## config.mk

```make
export PLATFORM = ihp-sg13g2
export DESIGN_NAME = bus_scatter
export DESIGN_NICKNAME = d
export VERILOG_FILES = /design/src/rtl/bus_scatter_pkg.sv /design/src/rtl/bus_scatter_tag_fifo.sv /design/src/rtl/bus_scatter.sv
export SDC_FILE = /design/constraint.sdc
export NUM_CORES = 1
export LEC_CHECK = 0
export BUFFER_PORTS_ARGS = -buffer_cell sg13g2_buf_2
export CORE_ASPECT_RATIO = 1.75
export CORE_MARGIN = 30
export CORE_UTILIZATION = 55
export CTS_BUF_LIST = sg13g2_buf_4 sg13g2_buf_8
export DETAILED_ROUTE_END_ITERATION = 10
export PLACE_DENSITY = 0.83
export SYNTH_ARGS = -nofsm -noshare
export SYNTH_HDL_FRONTEND = slang
export SYNTH_SLANG_ARGS = --single-unit
```

## constraint.sdc

```tcl
create_clock -name clk -period 1.6 [get_ports clk]
set_input_delay 0.08 -clock clk [delete_from_list [all_inputs] [get_ports clk]]
set_output_delay 0.08 -clock clk [all_outputs]
set_load 0.02 [all_outputs]
```

## src/rtl/bus_scatter_pkg.sv

```systemverilog
// Shared encodings and helpers for the QSPI return-path router (bus_scatter).
package bus_scatter_pkg;

  typedef enum logic [1:0] {
    OWN_I = 2'd0,
    OWN_D = 2'd1,
    OWN_U = 2'd2
  } owner_e;

  typedef enum logic [1:0] {
    SZ_B  = 2'd0,
    SZ_HW = 2'd1,
    SZ_W  = 2'd2
  } size_e;

  localparam int unsigned TAG_W = 6;

  typedef struct packed {
    owner_e     owner;
    size_e      size;
    logic [1:0] adr_lo;
  } tag_t;

  // Lane-select and zero-extend a raw QSPI word; sign extension is left to the requester.
  function automatic logic [31:0] align_rdata(input size_e sz, input logic [1:0] lo,
                                               input logic [31:0] raw);
    logic [31:0] r;
    r = '0;
    case (sz)
      SZ_W:    r = raw;
      SZ_HW:   r = {16'h0000, (lo[1] ? raw[31:16] : raw[15:0])};
      default: begin
        case (lo)
          2'd0:    r = {24'h000000, raw[7:0]};
          2'd1:    r = {24'h000000, raw[15:8]};
          2'd2:    r = {24'h000000, raw[23:16]};
          default: r = {24'h000000, raw[31:24]};
        endcase
      end
    endcase
    return r;
  endfunction

endpackage

```

## src/rtl/bus_scatter_tag_fifo.sv

```systemverilog
// In-order tag FIFO; a push while full is accepted only when a pop happens in the same cycle.
module tag_fifo #(
  parameter int unsigned DEPTH_LOG2 = 2,
  parameter int unsigned WIDTH      = 6
) (
  input  logic             clk,
  input  logic             rst_n,
  input  logic             push,
  input  logic             pop,
  input  logic [WIDTH-1:0] wdata,
  output logic [WIDTH-1:0] rdata,
  output logic             full,
  output logic             empty
);

  localparam int unsigned DEPTH = 1 << DEPTH_LOG2;
  localparam logic [DEPTH_LOG2:0] PTR_ONE = {{DEPTH_LOG2{1'b0}}, 1'b1};

  logic [DEPTH_LOG2:0] wptr_q, wptr_d;
  logic [DEPTH_LOG2:0] rptr_q, rptr_d;
  logic [WIDTH-1:0]    mem_q [DEPTH];
  logic [WIDTH-1:0]    mem_d [DEPTH];
  logic                full_q, full_d;
  logic                empty_q, empty_d;
  logic                do_push, do_pop;

  assign do_pop  = pop && !empty_q;
  assign do_push = push && (!full_q || do_pop);

  always_comb begin
    mem_d  = mem_q;
    wptr_d = wptr_q;
    rptr_d = rptr_q;
    if (do_push) begin
      mem_d[wptr_q[DEPTH_LOG2-1:0]] = wdata;
      wptr_d = wptr_q + PTR_ONE;
    end
    if (do_pop) begin
      rptr_d = rptr_q + PTR_ONE;
    end
    // Extra MSB distinguishes full from empty when the index bits match.
    empty_d = (wptr_d == rptr_d);
    full_d  = (wptr_d[DEPTH_LOG2] != rptr_d[DEPTH_LOG2]) &&
              (wptr_d[DEPTH_LOG2-1:0] == rptr_d[DEPTH_LOG2-1:0]);
  end

  always_ff @(posedge clk or negedge rst_n) begin
    if (!rst_n) begin
      wptr_q  <= '0;
      rptr_q  <= '0;
      mem_q   <= '{default: '0};
      full_q  <= 1'b0;
      empty_q <= 1'b1;
    end else begin
      wptr_q  <= wptr_d;
      rptr_q  <= rptr_d;
      mem_q   <= mem_d;
      full_q  <= full_d;
      empty_q <= empty_d;
    end
  end

  assign rdata = mem_q[rptr_q[DEPTH_LOG2-1:0]];
  assign full  = full_q;
  assign empty = empty_q;

endmodule

```

## src/rtl/bus_scatter.sv

```systemverilog
// Routes QSPI read responses and write completions back to the i/d/u masters.
// Optional BUS_SCATTER_ERR_EN adds a sticky resp_err output for protocol violations.
module bus_scatter
  import bus_scatter_pkg::*;
#(
  parameter int unsigned DEPTH_LOG2 = 2
) (
  input  logic        clk,
  input  logic        rst_n,
  input  logic        i_read_req,
  input  logic        d_read_req,
  input  logic        u_read_req,
  input  logic        read_w,
  input  logic        read_hw,
  input  logic [1:0]  read_adr_lo,
  input  logic        d_write_req,
  input  logic        u_write_req,
  input  logic        rd_valid,
  input  logic [31:0] rd_data,
  input  logic        wr_done,
  output logic        i_read_valid,
  output logic        d_read_valid,
  output logic        u_read_valid,
  output logic [31:0] i_read_data,
  output logic [31:0] d_read_data,
  output logic [31:0] u_read_data,
  output logic        d_write_done,
  output logic        u_write_done,
  output logic        tag_full,
  output logic        wr_busy
`ifdef BUS_SCATTER_ERR_EN
  ,
  output logic        resp_err
`endif
);

  logic             read_req;
  tag_t             push_tag;
  tag_t             head_tag;
  logic [TAG_W-1:0] fifo_rdata;
  logic             fifo_full, fifo_empty;
  logic             pop_ok;
  logic [31:0]      aligned;
  logic             any_wreq;
  logic             done_fire;
  owner_e           wreq_owner;

  logic [31:0] i_data_q, i_data_d;
  logic [31:0] d_data_q, d_data_d;
  logic [31:0] u_data_q, u_data_d;
  logic        i_valid_q, i_valid_d;
  logic        d_valid_q, d_valid_d;
  logic        u_valid_q, u_valid_d;
  logic        d_done_q, d_done_d;
  logic        u_done_q, u_done_d;
  logic        wr_busy_q, wr_busy_d;
  owner_e      wr_owner_q, wr_owner_d;

  assign read_req = i_read_req || d_read_req || u_read_req;

  always_comb begin
    push_tag.owner  = u_read_req ? OWN_U : (i_read_req ? OWN_I : OWN_D);
    push_tag.size   = read_w ? SZ_W : (read_hw ? SZ_HW : SZ_B);
    push_tag.adr_lo = read_adr_lo;
  end

  tag_fifo #(
    .DEPTH_LOG2 (DEPTH_LOG2),
    .WIDTH      (TAG_W)
  ) u_tag_fifo (
    .clk   (clk),
    .rst_n (rst_n),
    .push  (read_req),
    .pop   (rd_valid),
    .wdata (push_tag),
    .rdata (fifo_rdata),
    .full  (fifo_full),
    .empty (fifo_empty)
  );

  assign head_tag = tag_t'(fifo_rdata);
  assign pop_ok   = rd_valid && !fifo_empty;
  assign aligned  = align_rdata(head_tag.size, head_tag.adr_lo, rd_data);

  always_comb begin
    i_data_d  = i_data_q;
    d_data_d  = d_data_q;
    u_data_d  = u_data_q;
    i_valid_d = 1'b0;
    d_valid_d = 1'b0;
    u_valid_d = 1'b0;
    if (pop_ok) begin
      case (head_tag.owner)
        OWN_I: begin
          i_data_d  = aligned;
          i_valid_d = 1'b1;
        end
        OWN_D: begin
          d_data_d  = aligned;
          d_valid_d = 1'b1;
        end
        OWN_U: begin
          u_data_d  = aligned;
          u_valid_d = 1'b1;
        end
        default: ;
      endcase
    end
  end

  assign any_wreq   = d_write_req || u_write_req;
  assign wreq_owner = u_write_req ? OWN_U : OWN_D;
  assign done_fire  = wr_done && wr_busy_q;

  // A completion frees the slot in the same cycle, so a coincident request is taken.
  always_comb begin
    wr_busy_d  = wr_busy_q;
    wr_owner_d = wr_owner_q;
    d_done_d   = 1'b0;
    u_done_d   = 1'b0;
    if (done_fire) begin
      d_done_d  = (wr_owner_q == OWN_D);
      u_done_d  = (wr_owner_q == OWN_U);
      wr_busy_d = any_wreq;
      if (any_wreq) begin
        wr_owner_d = wreq_owner;
      end
    end else if (!wr_busy_q && any_wreq) begin
      wr_busy_d  = 1'b1;
      wr_owner_d = wreq_owner;
    end
  end

  always_ff @(posedge clk or negedge rst_n) begin
    if (!rst_n) begin
      i_data_q   <= '0;
      d_data_q   <= '0;
      u_data_q   <= '0;
      i_valid_q  <= 1'b0;
      d_valid_q  <= 1'b0;
      u_valid_q  <= 1'b0;
      d_done_q   <= 1'b0;
      u_done_q   <= 1'b0;
      wr_busy_q  <= 1'b0;
      wr_owner_q <= OWN_D;
    end else begin
      i_data_q   <= i_data_d;
      d_data_q   <= d_data_d;
      u_data_q   <= u_data_d;
      i_valid_q  <= i_valid_d;
      d_valid_q  <= d_valid_d;
      u_valid_q  <= u_valid_d;
      d_done_q   <= d_done_d;
      u_done_q   <= u_done_d;
      wr_busy_q  <= wr_busy_d;
      wr_owner_q <= wr_owner_d;
    end
  end

`ifdef BUS_SCATTER_ERR_EN
  logic err_q, err_d;

  always_comb begin
    err_d = err_q
          | (read_req && fifo_full && !rd_valid)
          | (rd_valid && fifo_empty)
          | (wr_done && !wr_busy_q)
          | (any_wreq && wr_busy_q && !wr_done);
  end

  always_ff @(posedge clk or negedge rst_n) begin
    if (!rst_n) begin
      err_q <= 1'b0;
    end else begin
      err_q <= err_d;
    end
  end

  assign resp_err = err_q;
`endif

  assign i_read_valid = i_valid_q;
  assign d_read_valid = d_valid_q;
  assign u_read_valid = u_valid_q;
  assign i_read_data  = i_data_q;
  assign d_read_data  = d_data_q;
  assign u_read_data  = u_data_q;
  assign d_write_done = d_done_q;
  assign u_write_done = u_done_q;
  assign tag_full     = fifo_full;
  assign wr_busy      = wr_busy_q;

endmodule

```

==> run summary, run 1 <==
WORST SETUP PATH
--------------------------------------------------------------------------------------
Critical-path top delay cell                                              sg13g2_mux4_1
Critical path data required time                                               1.76 ns
Worst setup SP type                                                          flip-flop
Peak per-stage delay on the critical path                                      0.26 ns
Worst path most repeated cell                                             sg13g2_o21ai_1
Max FO, Critical Path                                                                8
Data arrival time of the worst path                                            1.67 ns
Worst Setup End Kind                                                         flip-flop
Classification of the worst setup path                                    flip-flop to flip-flop
Series of cell instances along the critical path                          mux4_1 > buf_1 > xnor2_1 > nand3_1 > o21ai_1 > a21oi_2 > o21ai_1

CTS
--------------------------------------------------------------------------------------
Count of clock tree sinks                                                          136
H-tree depth                                                                         5
Clock latency on the worst-skew pair                                           0.30 ns
Clock tree from TritonCTS                                                         done
Library cell used as clock root buffer                                    sg13g2_buf_8
Clock slew at the register clock pins of the worst setup and hold paths        0.03 ns
Maximum clock path buffer count                                                      3
Cts bufs inserted                                                                   49

MIN PATH
--------------------------------------------------------------------------------------
Worst min-delay path class                                                input port to flip-flop

DETAILED ROUTING
--------------------------------------------------------------------------------------
Iteration-0 DRC Markers                                                            420
Via count                                                                         5276
Remaining antenna violation count after routing                                      0
Pre-Repair DR Iteration Count                                                        5
Wire length on Metal2                                                         14.43 mm
Wire length on Metal4                                                         1.709 mm
Average wire per standard cell                                            34.02 microns
Metal3 routed WL                                                              11.28 mm
Highest Signal Layer                                                            Metal5
DRC violations left                                                                  0
Final wirelength                                                              27.42 mm
Vias per cell                                                                    6.546

GLOBAL ROUTING
--------------------------------------------------------------------------------------
All-Layer GR Usage                                                              9.153%
Number of global-route vias before repair                                         5118
Aggregate global routing overflow                                                    0
Largest net degree at the start of global routing                                   17
Wire length of the first global-routing pass                                  39.83 mm
Antenna violations before repair                                                     0

STA
--------------------------------------------------------------------------------------
Setup repair after global routing missed its margin                                 no
Final worst-path cycle share                                                    94.80%
Pins over their fanout limit                                                         1
Minimum clock period after layout                                             1.517 ns
Final Hold Vio Count                                                                 0
Final WS setup                                                              0.08314 ns
Actual slew at the worst max-slew pin                                        0.3506 ns
Fin Clk Skew                                                                0.01039 ns
Tightest hold margin                                                        0.02552 ns
Max Clock Freq                                                               659.3 MHz
Headroom to the max-slew limit                                                  86.02%
Setup-violating endpoint count in the final report                                   0
Final Max Slew Viols                                                                 0
Setup TNS                                                                         0 ns

PLACED DESIGN
--------------------------------------------------------------------------------------
Final weighted congestion in routability-driven placement                       0.5891
DP HPWL                                                                       20.67 mm
Port Buffer Count                                                                  147
Post-place setup slack                                                     -0.03669 ns

OUTCOME
--------------------------------------------------------------------------------------
Result of the run                                                         finished, violations left
Violations in the final reports                                           fanout limit

YOSYS
--------------------------------------------------------------------------------------
Area fraction in and, or, nand and nor cells after synthesis                    12.49%
Area fraction in compound gates after synthesis                                 11.39%
Main synth FF type                                                        sg13g2_dfrbpq_1
Library cell with the largest summed area after synthesis                 sg13g2_dfrbpq_1
Mux contribution to synthesized area                                            7.549%
Mapped Cells                                                                       540
Leading cell type by number of instances after synthesis                  sg13g2_dfrbpq_1
Top cells by area in the synthesized netlist                              sg13g2_dfrbpq_1 (62%), sg13g2_o21ai_1 (7.4%), sg13g2_nand2_1 (6.6%)
Fraction of synthesized cell area in xor and xnor cells                         1.490%
Synth cell types                                                                    30
Yosys synthesis warning count                                                        1
Number of register bits inferred by synthesis                                      136
Area share of the largest cell type after synthesis                             62.15%
Number of nets in the synthesized netlist                                          585
Post-Synthesis Mean Instance Area                                          19.85 sq um
Summed instance area of the synthesized netlist                            10720 sq um
Most used standard cells in the synthesized netlist                       sg13g2_dfrbpq_1 (136), sg13g2_nand2_1 (97), sg13g2_o21ai_1 (88), sg13g2_mux2_1 (32), sg13g2_nand3_1 (26)
Sequential-to-total area share from yosys stat                                  62.15%
Dominant combinational cell family by area after synthesis                simple AND/OR/NAND/NOR gates

CELLS AND AREA
--------------------------------------------------------------------------------------
Number of fill cells in the layout                                                 765
Area occupied by multi-input gates                                          3533 sq um
Sequential cell area                                                        6664 sq um
Total Nets Final                                                                   845
Diodes inserted                                                                      0
Syn-to-layout area delta                                                        29.77%
Share of final-layout standard cells stronger than drive strength 1             27.79%

FLOORPLAN
--------------------------------------------------------------------------------------
Taps Inserted                                                                        0
Die height                                                                244.7 microns
Die outline area                                                           40500 sq um
Row cnt                                                                             48
Die span in x                                                             165.5 microns
Initial core utilization                                                        56.20%
Number of primary I/O pins                                                         148
Area inside the core boundary                                              19070 sq um

POWER AND IR DROP
--------------------------------------------------------------------------------------
Power per cell area                                                       1190 nW/um^2
Int Pwr                                                                       11.28 mW
Clock network power share                                                        20.4%
Share of total power in combinational logic                                      35.5%
Leakage power of the design                                                   448.5 nW
Net switching power                                                           5.276 mW
Switching share of power                                                        31.87%
Sequential Power Share                                                           44.1%
Maximum resistive drop on vdd                                                 12.65 mV

JOB
--------------------------------------------------------------------------------------
Maximum Capacitance Violations                                                       0

-- per-layer routing --
| metal | up-vias | GRT usage (%) |
|---|---|---|
| Metal1 | 2483 | - |
| Metal2 | 2530 | 24.47 |
| Metal3 | 261 | 12.79 |
| Metal4 | 2 | 0.7100 |
| Metal5 | - | 0 |
-- cell type report --
cell class              count  area share (%)
inverters                  21          0.8217
clock buffers              49           8.308
repair buffers            249           17.26
multi-input cells         343           25.39
clock inverters             8          0.3130
flip-flops and latches    136           47.91
-- path summary, 6_finish.rpt --
kind / start / to / slack, ns / depth (start not counted)
max in group asynchronous: rst_n / i_read_data[12] / 0.91 / 4
min in group asynchronous: rst_n / u_tag_fifo.mem_q[7] / 0.06 / 1
min reg2reg: wr_owner_q[1] / d_write_done / 0.27 / 1
min: rd_data[0] / d_read_data[0] / 0.03 / 3
max reg2reg: u_tag_fifo.rptr_q[0] / u_read_data[5] / 0.08 / 7
max: u_tag_fifo.rptr_q[0] / u_read_data[5] / 0.08 / 7
-- cells in the final DEF, fill, tap and decap left out, types with 3 or more instances in the layout --
cell and count:
sg13g2_a21oi_1 17, sg13g2_a21oi_2 9, sg13g2_a22oi_1 9, sg13g2_and2_1 4
sg13g2_buf_1 61, sg13g2_buf_2 157, sg13g2_buf_8 53, sg13g2_dfrbpq_1 135
sg13g2_dlygate4sd3_1 26, sg13g2_inv_1 29, sg13g2_mux2_1 32, sg13g2_mux4_1 6
sg13g2_nand2_1 96, sg13g2_nand2b_1 5, sg13g2_nand3_1 26, sg13g2_nor2_1 20
sg13g2_nor2b_1 5, sg13g2_nor3_1 3, sg13g2_o21ai_1 88, sg13g2_xnor2_1 10
-- state kept, by name, summed over array words and instances (netlist names) --
signal and cells:
u_read_valid 1, d_write_done 1, u_tag_fifo.rptr_q 3, u_tag_fifo.empty 1, i_read_data 32, u_tag_fifo.mem_q 24, u_tag_fifo.full 1, d_read_data 32
d_read_valid 1, u_read_data 32, u_tag_fifo.wptr_q 3, wr_busy 1, i_read_valid 1, wr_owner_q 2, u_write_done 1
-- per-stage QoR --
| step | total power [mW] | std cells | area [sq um] | utilization, % |
|---|---|---|---|---|
| 2_1_floorplan | 10.97 | 540 | 10720 | - |
| 3_3_place_gp | 12.71 | 722 | 12260 | 64.30 |
| 3_5_place_dp | 12.96 | 722 | 12260 | 64.30 |
| 4_1_cts | 16.47 | 804 | 13870 | 72.73 |
| 5_1_grt | 17.32 | 806 | 13910 | 72.94 |
| 6_report | 16.55 | 806 | 13910 | 72.94 |
-- timing repair --
item                                    in CTS  in global routing
gates resized for setup                      1                  3
hold buffers                                24                  2
hold endpoints to repair                    41                  3
setup buffers                                1                  0
pin swaps                                    1                  1
endpoints found under the setup margin      22                 39
-- kinds of logic (layout without fill, tap and decap cells) --
| group | Yosys count | after routing |
|---|---|---|
| AOI/OAI and AO/OA | 126 | 126 |
| xor gates and xnor gates | 11 | 11 |
| buffers and inverters | 61 | 327 |
| DFF | 136 | 136 |
| muxes | 38 | 38 |
| and+or+nand+nor | 168 | 168 |
-- power groups by stage --
stage / Combinational (mW) / Sequential (mW) / Clock (mW)
floorplan: 3.26 / 7.72 / 0
global placement: 5.45 / 7.26 / 0
detailed placement: 5.65 / 7.31 / 0
CTS: 5.81 / 7.28 / 3.37
global route: 6.39 / 7.40 / 3.53
finish: 5.88 / 7.30 / 3.37
-- critical path, delay by kind of cell, from the launching register on --
family / cells / cell delay [ns]
AO/OA/AOI/OAI: 3 / 0.34
XOR/XNOR: 1 / 0.26
buffers and inverters: 1 / 0.11
flip-flops: 1 / 0.25
multiplexers: 1 / 0.26
AND/OR/NAND/NOR: 1 / 0.15
Note: power is estimated with default switching activity, not from simulation.
==> inputs of run 2 (changes only) <==
clock period = 1.9 ns   (was 1.6 ns; I/O delays follow)
==> run 2 against run 1 <==
  * The run still ends with fanout limit unresolved
  * Combinational power down 18%
  * Sequential cell count unchanged
  * Critical path depth unchanged
  * Largest cell class unchanged
  * Largest power group unchanged
==> run summary, run 2 (same netlist as run 1, synthesis figures left out) <==
OUTCOME
--------------------------------------------------------------------------------------
Result of the run                                                         finished, violations left   unchanged
Violations in the final reports                                           fanout limit   unchanged

CTS
--------------------------------------------------------------------------------------
Library cell used as clock root buffer                                    sg13g2_buf_8   unchanged
Clock latency on the worst-skew pair                                           0.30 ns   about the same
Resized Gates After CTS                                                              0   was 1
Cts bufs inserted                                                                   49   unchanged
Clock tree from TritonCTS                                                         done   unchanged
Count of clock tree sinks                                                          136   unchanged
H-tree depth                                                                         5   unchanged
Maximum clock path buffer count                                                      3   unchanged
Clock slew at the register clock pins of the worst setup and hold paths        0.03 ns   about the same

POWER AND IR DROP
--------------------------------------------------------------------------------------
Leakage power of the design                                                   459.7 nW   was 448.5 nW
Power consumption                                                             13.81 mW   was 16.55 mW
Power per cell area                                                       1011 nW/um^2   was 1190 nW/um^2
Maximum resistive drop on vdd                                                 12.16 mV   was 12.65 mV

DETAILED ROUTING
--------------------------------------------------------------------------------------
Via count                                                                         5139   was 5276
Wire length on Metal2                                                         14.80 mm   was 14.43 mm
Highest Signal Layer                                                            Metal4   was Metal5
Remaining antenna violation count after routing                                      0   unchanged
Vias per cell                                                                    6.505   was 6.546
Wire length on Metal4                                                         1.598 mm   was 1.709 mm
Average wire per standard cell                                            34.55 microns   was 34.02 microns
Pre-Repair DR Iteration Count                                                        4   was 5
DRC violations left                                                                  0   unchanged
Metal3 routed WL                                                              10.89 mm   was 11.28 mm
Iteration-0 DRC Markers                                                            395   was 420
Final wirelength                                                              27.29 mm   was 27.42 mm

FLOORPLAN
--------------------------------------------------------------------------------------
Initial core utilization                                                        56.20%   unchanged
Die span in x                                                             165.5 microns   unchanged
Area inside the core boundary                                              19070 sq um   unchanged
Taps Inserted                                                                        0   unchanged
Number of primary I/O pins                                                         148   unchanged
Die outline area                                                           40500 sq um   unchanged
Row cnt                                                                             48   unchanged
Die height                                                                244.7 microns   unchanged

CELLS AND AREA
--------------------------------------------------------------------------------------
End-of-flow core utilization                                                    71.58%   was 72.94%
Most common library cell in the layout ignoring fill and taps             sg13g2_buf_2   unchanged
Total Nets Final                                                                   829   was 845
Most frequent cells in the layout                                         sg13g2_buf_2 (153), sg13g2_dfrbpq_1 (136), sg13g2_nand2_1 (97), sg13g2_o21ai_1 (88), sg13g2_buf_1 (61)   was sg13g2_buf_2 (157), sg13g2_dfrbpq_1 (135), sg13g2_nand2_1 (96), sg13g2_o21ai_1 (88), sg13g2_buf_1 (61)
Number of fill cells in the layout                                                 784   was 765
Syn-to-layout area delta                                                        27.35%   was 29.77%
Post-route insts no fill                                                           790   was 806
Share of final-layout standard cells stronger than drive strength 1             27.22%   was 27.79%
Area occupied by multi-input gates                                          3529 sq um   was 3533 sq um
Diodes inserted                                                                      0   unchanged
Sequential cell area                                                        6662 sq um   was 6664 sq um

STA
--------------------------------------------------------------------------------------
Pins over their fanout limit                                                         1   unchanged
Headroom to the max-slew limit                                                  85.33%   was 86.02%
Minimum clock period after layout                                             1.695 ns   was 1.517 ns
Setup-violating endpoint count in the final report                                   0   unchanged
Final Hold Vio Count                                                                 0   unchanged
Fin Clk Skew                                                               0.008009 ns   was 0.01039 ns
Setup TNS                                                                         0 ns   unchanged
Final worst-path cycle share                                                    89.22%   was 94.80%
Final WS setup                                                               0.2049 ns   was 0.08314 ns
Final Max Slew Viols                                                                 0   unchanged
Actual slew at the worst max-slew pin                                        0.3679 ns   was 0.3506 ns
Setup repair after global routing missed its margin                                 no   unchanged
Max Clock Freq                                                               589.9 MHz   was 659.3 MHz

WORST SETUP PATH
--------------------------------------------------------------------------------------
Timing endpoint of the critical path                                      d_read_data[3]   was u_read_data[5]
Start point of the critical path                                          u_tag_fifo.rptr_q[0]   unchanged
Launching point of the worst reg2reg path                                 u_tag_fifo.rptr_q[0]   unchanged
Worst setup SP type                                                          flip-flop   unchanged
Cell count of the worst reg-to-reg path                                              7   unchanged
Critical path data required time                                               2.06 ns   was 1.76 ns
Data arrival time of the worst path                                            1.85 ns   was 1.67 ns
Worst Setup End Kind                                                         flip-flop   unchanged
Classification of the worst setup path                                    flip-flop to flip-flop   unchanged
Max FO, Critical Path                                                                8   unchanged
R2R Path End                                                              d_read_data[3]   was u_read_data[5]
Setup slack of the worst register-to-register path                             0.20 ns   was 0.08 ns

GLOBAL ROUTING
--------------------------------------------------------------------------------------
Largest net degree at the start of global routing                                   17   unchanged
Antenna violations before repair                                                     0   unchanged
Number of global-route vias before repair                                         5019   was 5118
All-Layer GR Usage                                                              9.058%   was 9.153%
Aggregate global routing overflow                                                    0   unchanged
Wire length of the first global-routing pass                                  39.26 mm   was 39.83 mm

MIN PATH
--------------------------------------------------------------------------------------
Worst min-delay path class                                                input port to flip-flop   unchanged

PLACED DESIGN
--------------------------------------------------------------------------------------
Post-place setup slack                                                       0.1264 ns   was -0.03669 ns
DP HPWL                                                                       20.92 mm   was 20.67 mm
Final weighted congestion in routability-driven placement                       0.5890   was 0.5891
Port Buffer Count                                                                  147   unchanged
Cell Count Post-Placement                                                          715   was 722

JOB
--------------------------------------------------------------------------------------
Maximum Capacitance Violations                                                       0   unchanged

==> run 2: timing repair <==
item                       CTS  global route
hold endpoints to repair    16             1
hold buffers                16             1
setup buffers                0             1
setup endpoints to repair    0             1
==> run 2: stage by stage <==
step / cell area [sq um] / hold WS, ns
3_5_place_dp: 12160 / 0.2725
5_1_grt: 13650 / 0.0004456
2_1_floorplan: 10720 / 0.1833
4_1_cts: 13620 / 0.004805
6_report: 13650 / 0.02381
3_3_place_gp: 12160 / 0.2565
==> run 2: worst min-delay path by stage <==
stage,slack [ns],from,end,cells past startpoint
after floorplan,0.18,wr_done,d_write_done,2
final,0.02,rd_data[27],i_read_data[27],3
after detailed placement,0.27,wr_owner_q[0],d_write_done,1
after CTS,0.005,rd_valid,u_tag_fifo.rptr_q[1],3
after global routing,0.0004,read_w,u_tag_fifo.mem_q[9],2
after global placement,0.26,wr_owner_q[1],d_write_done,1
==> run 2: worst max-delay path, stage by stage (launching register included) <==
cell and delay, ns:
sg13g2_dfrbpq_1 0.33, sg13g2_mux4_1 0.29, sg13g2_buf_1 0.21, sg13g2_buf_1 0.20, sg13g2_nand2_1 0.12, sg13g2_o21ai_1 0.19, sg13g2_a21oi_2 0.08, sg13g2_o21ai_1 0.12
==> run 2: report_power, final <==
group,total [mW],internal (mW),switching [mW]
Combinational,4.81,1.83,2.98
Sequential,6.16,5.67,0.499
Clock,2.83,1.90,0.936
==> run 2: layer usage <==
layer | GRT usage [%] | vias to the layer above
Metal1 | - | 2449
Metal4 | 0.7100 | 0
Metal5 | 0 | -
Metal3 | 12.38 | 218
Metal2 | 24.56 | 2472
==> run 2: cell type report <==
type,count,share of cell area [%]
flip-flops and latches,136,48.80
multi-input cells,343,25.85
clock buffers,49,8.466
inverters,21,0.8373
clock inverters,8,0.3190
repair buffers,233,15.72
==> inputs of run 3 (changes only) <==
CORE_MARGIN = 25   (was 30)
==> run 3 against run 2 <==
  * Clock skew rose by 0.0068 ns
  * Count of clock-buffer cells in the layout did not move
  * Combinational power barely moved
  * Hold slack got worse by 0.0049 ns
  * The run still ends with fanout limit unresolved
  * Register-to-register slack got worse by 0.04 ns
  * Via count fell by 1.6%
  * Highest routed layer unchanged
  * Fmax fell by 2.2%
  * Largest cell class unchanged
==> run summary, run 3 (same netlist as run 1, synthesis figures left out) <==
OUTCOME
--------------------------------------------------------------------------------------
Result of the run                                                         finished, violations left   unchanged
Violations in the final reports                                           fanout limit   unchanged

FLOORPLAN
--------------------------------------------------------------------------------------
Number of primary I/O pins                                                         148   unchanged
Die outline area                                                           36500 sq um   was 40500 sq um
Die height                                                                234.7 microns   was 244.7 microns
Initial core utilization                                                        56.46%   was 56.20%
Die span in x                                                             155.5 microns   was 165.5 microns
Area inside the core boundary                                              18990 sq um   was 19070 sq um
Taps Inserted                                                                        0   unchanged
Row cnt                                                                             48   unchanged

CELLS AND AREA
--------------------------------------------------------------------------------------
End-of-flow core utilization                                                    71.60%   was 71.58%
Syn-to-layout area delta                                                        26.81%   was 27.35%
Diodes inserted                                                                      0   unchanged
Most frequent cells in the layout                                         sg13g2_buf_2 (151), sg13g2_dfrbpq_1 (136), sg13g2_nand2_1 (97), sg13g2_o21ai_1 (88), sg13g2_buf_1 (66)   was sg13g2_buf_2 (153), sg13g2_dfrbpq_1 (136), sg13g2_nand2_1 (97), sg13g2_o21ai_1 (88), sg13g2_buf_1 (61)
Most common library cell in the layout ignoring fill and taps             sg13g2_buf_2   unchanged
Total Nets Final                                                                   827   was 829
Share of final-layout standard cells stronger than drive strength 1             27.28%   was 27.22%
Final instance area                                                        13590 sq um   was 13650 sq um

DETAILED ROUTING
--------------------------------------------------------------------------------------
Pre-Repair DR Iteration Count                                                        4   unchanged
Remaining antenna violation count after routing                                      0   unchanged
Iteration-0 DRC Markers                                                            391   was 395
DRC violations left                                                                  0   unchanged
Final wirelength                                                              25.92 mm   was 27.29 mm
Wire length on Metal2                                                         14.00 mm   was 14.80 mm
Via count                                                                         5058   was 5139
Vias per cell                                                                    6.419   was 6.505
Metal3 routed WL                                                              10.18 mm   was 10.89 mm
Wire length on Metal4                                                         1.732 mm   was 1.598 mm
Average wire per standard cell                                            32.89 microns   was 34.55 microns

POWER AND IR DROP
--------------------------------------------------------------------------------------
Power per cell area                                                       1014 nW/um^2   was 1011 nW/um^2
Clock network power share                                                        20.4%   was 20.5%
Power consumption                                                             13.78 mW   was 13.81 mW
Leakage power of the design                                                   449.5 nW   was 459.7 nW
Net switching power                                                           4.377 mW   was 4.415 mW
Int Pwr                                                                       9.404 mW   was 9.391 mW
Share of total power in combinational logic                                      34.9%   was 34.8%
Maximum resistive drop on vdd                                                 10.68 mV   was 12.16 mV
Sequential Power Share                                                           44.6%   about the same
Switching share of power                                                        31.76%   was 31.98%

GLOBAL ROUTING
--------------------------------------------------------------------------------------
Largest net degree at the start of global routing                                   17   unchanged
Number of global-route vias before repair                                         4938   was 5019
All-Layer GR Usage                                                              9.620%   was 9.058%
Wire length of the first global-routing pass                                  38.22 mm   was 39.26 mm
Antenna violations before repair                                                     0   unchanged
Aggregate global routing overflow                                                    0   unchanged

CTS
--------------------------------------------------------------------------------------
Clock tree from TritonCTS                                                         done   unchanged
Cts bufs inserted                                                                   49   unchanged
Count of clock tree sinks                                                          136   unchanged
Clock latency on the worst-skew pair                                           0.30 ns   about the same
H-tree depth                                                                         5   unchanged
Maximum clock path buffer count                                                      3   unchanged
Resized Gates After CTS                                                              0   unchanged
Library cell used as clock root buffer                                    sg13g2_buf_8   unchanged
Clock slew at the register clock pins of the worst setup and hold paths        0.03 ns   about the same

JOB
--------------------------------------------------------------------------------------
Maximum Capacitance Violations                                                       0   unchanged

WORST SETUP PATH
--------------------------------------------------------------------------------------
Series of cell instances along the critical path                          buf_1 > mux4_1 > or2_2 > nand3b_1 > a21oi_2 > a21oi_1   was mux4_1 > buf_1 > buf_1 > nand2_1 > o21ai_1 > a21oi_2 > o21ai_1
Classification of the worst setup path                                    flip-flop to flip-flop   unchanged
Worst Setup End Kind                                                         flip-flop   unchanged
Peak per-stage delay on the critical path                                      0.47 ns   was 0.33 ns
Worst setup SP type                                                          flip-flop   unchanged
Data arrival time of the worst path                                            1.90 ns   was 1.85 ns
Critical-path top delay cell                                              sg13g2_nand3b_1   was sg13g2_dfrbpq_1
Critical path data required time                                               2.07 ns   was 2.06 ns
Cell count of the worst reg-to-reg path                                              6   was 7
Max FO, Critical Path                                                                8   unchanged

PLACED DESIGN
--------------------------------------------------------------------------------------
DP HPWL                                                                       20.54 mm   was 20.92 mm
Port Buffer Count                                                                  147   unchanged
Final weighted congestion in routability-driven placement                       0.5729   was 0.5890
Post-place setup slack                                                       0.1354 ns   was 0.1264 ns
Placed inst area                                                           12220 sq um   was 12160 sq um

MIN PATH
--------------------------------------------------------------------------------------
Worst min-delay path class                                                input port to flip-flop   unchanged
Hold path cells                                                                      3   unchanged

STA
--------------------------------------------------------------------------------------
Pins over their fanout limit                                                         1   unchanged
Setup-violating endpoint count in the final report                                   0   unchanged
Final WS setup                                                               0.1660 ns   was 0.2049 ns
Final Max Slew Viols                                                                 0   unchanged
Max Clock Freq                                                               576.7 MHz   was 589.9 MHz
Final Hold Vio Count                                                                 0   unchanged
Fin Clk Skew                                                                0.01484 ns   was 0.008009 ns
Headroom to the max-slew limit                                                  77.20%   was 85.33%
Minimum clock period after layout                                             1.734 ns   was 1.695 ns
Setup repair after global routing missed its margin                                 no   unchanged
Final worst-path cycle share                                                    91.26%   was 89.22%
Actual slew at the worst max-slew pin                                        0.5716 ns   was 0.3679 ns
Setup TNS                                                                         0 ns   unchanged

run 3: stage by stage:
step | hold slack (ns) | cells
floorplan | 0.1833 | 540
CTS | 0.001733 | 784
finish | 0.01893 | 788
detailed placement | 0.2661 | 720
global route | 0.002158 | 788
global placement | 0.2564 | 719
run 3: layout make-up:
cell class	count	area [sq um]
clock buffer	49	1156
sequential	136	6662
multi-input combinational	343	3529
inverter	21	114.3
timing repair buffer	231	2088
fill	812	5392
clock inverter	8	43.55
run 3: what timing repair did:
item / CTS / global route
hold endpoints to repair: 8 / 5
endpoints found under the setup margin: 0 / 3
hold buffers: 7 / 3
setup buffers: 0 / 1
run 3: routing by layer:
layer,vias to the layer above,share of wire (%),GRT usage [%]
Metal5,-,0,0
Metal4,0,6.7,1.062
Metal3,215,39,12.85
Metal2,2390,54,26.21
Metal1,2453,-,-
run 3: critical path: cells and delay by family, from the launching register on:
family,cells,cell delay (ns)
compound gates,2,0.30
simple gates,2,0.57
buf+inv,1,0.22
mux,1,0.23
flops,1,0.27
run 3: path summary, 6_finish.rpt:
path | start | endpoint | slack, ns
worst min register to register | wr_owner_q[1] | d_write_done | 0.27
worst max register to register | u_tag_fifo.rptr_q[0] | i_read_data[0] | 0.17
min in group asynchronous | rst_n | d_read_data[0] | 0.06
worst max-delay path | u_tag_fifo.rptr_q[0] | i_read_data[0] | 0.17
max in group asynchronous | rst_n | u_read_data[21] | 1.24
worst min-delay path | rd_data[22] | i_read_data[22] | 0.02
run 3: power groups by stage:
stage | combinational [mW] | sequential, mW | clock [mW]
finish | 4.82 | 6.15 | 2.82
global route | 5.23 | 6.25 | 2.96
CTS | 4.79 | 6.15 | 2.83
detailed placement | 4.73 | 6.17 | 0
global placement | 4.52 | 6.13 | 0
floorplan | 2.74 | 6.50 | 0
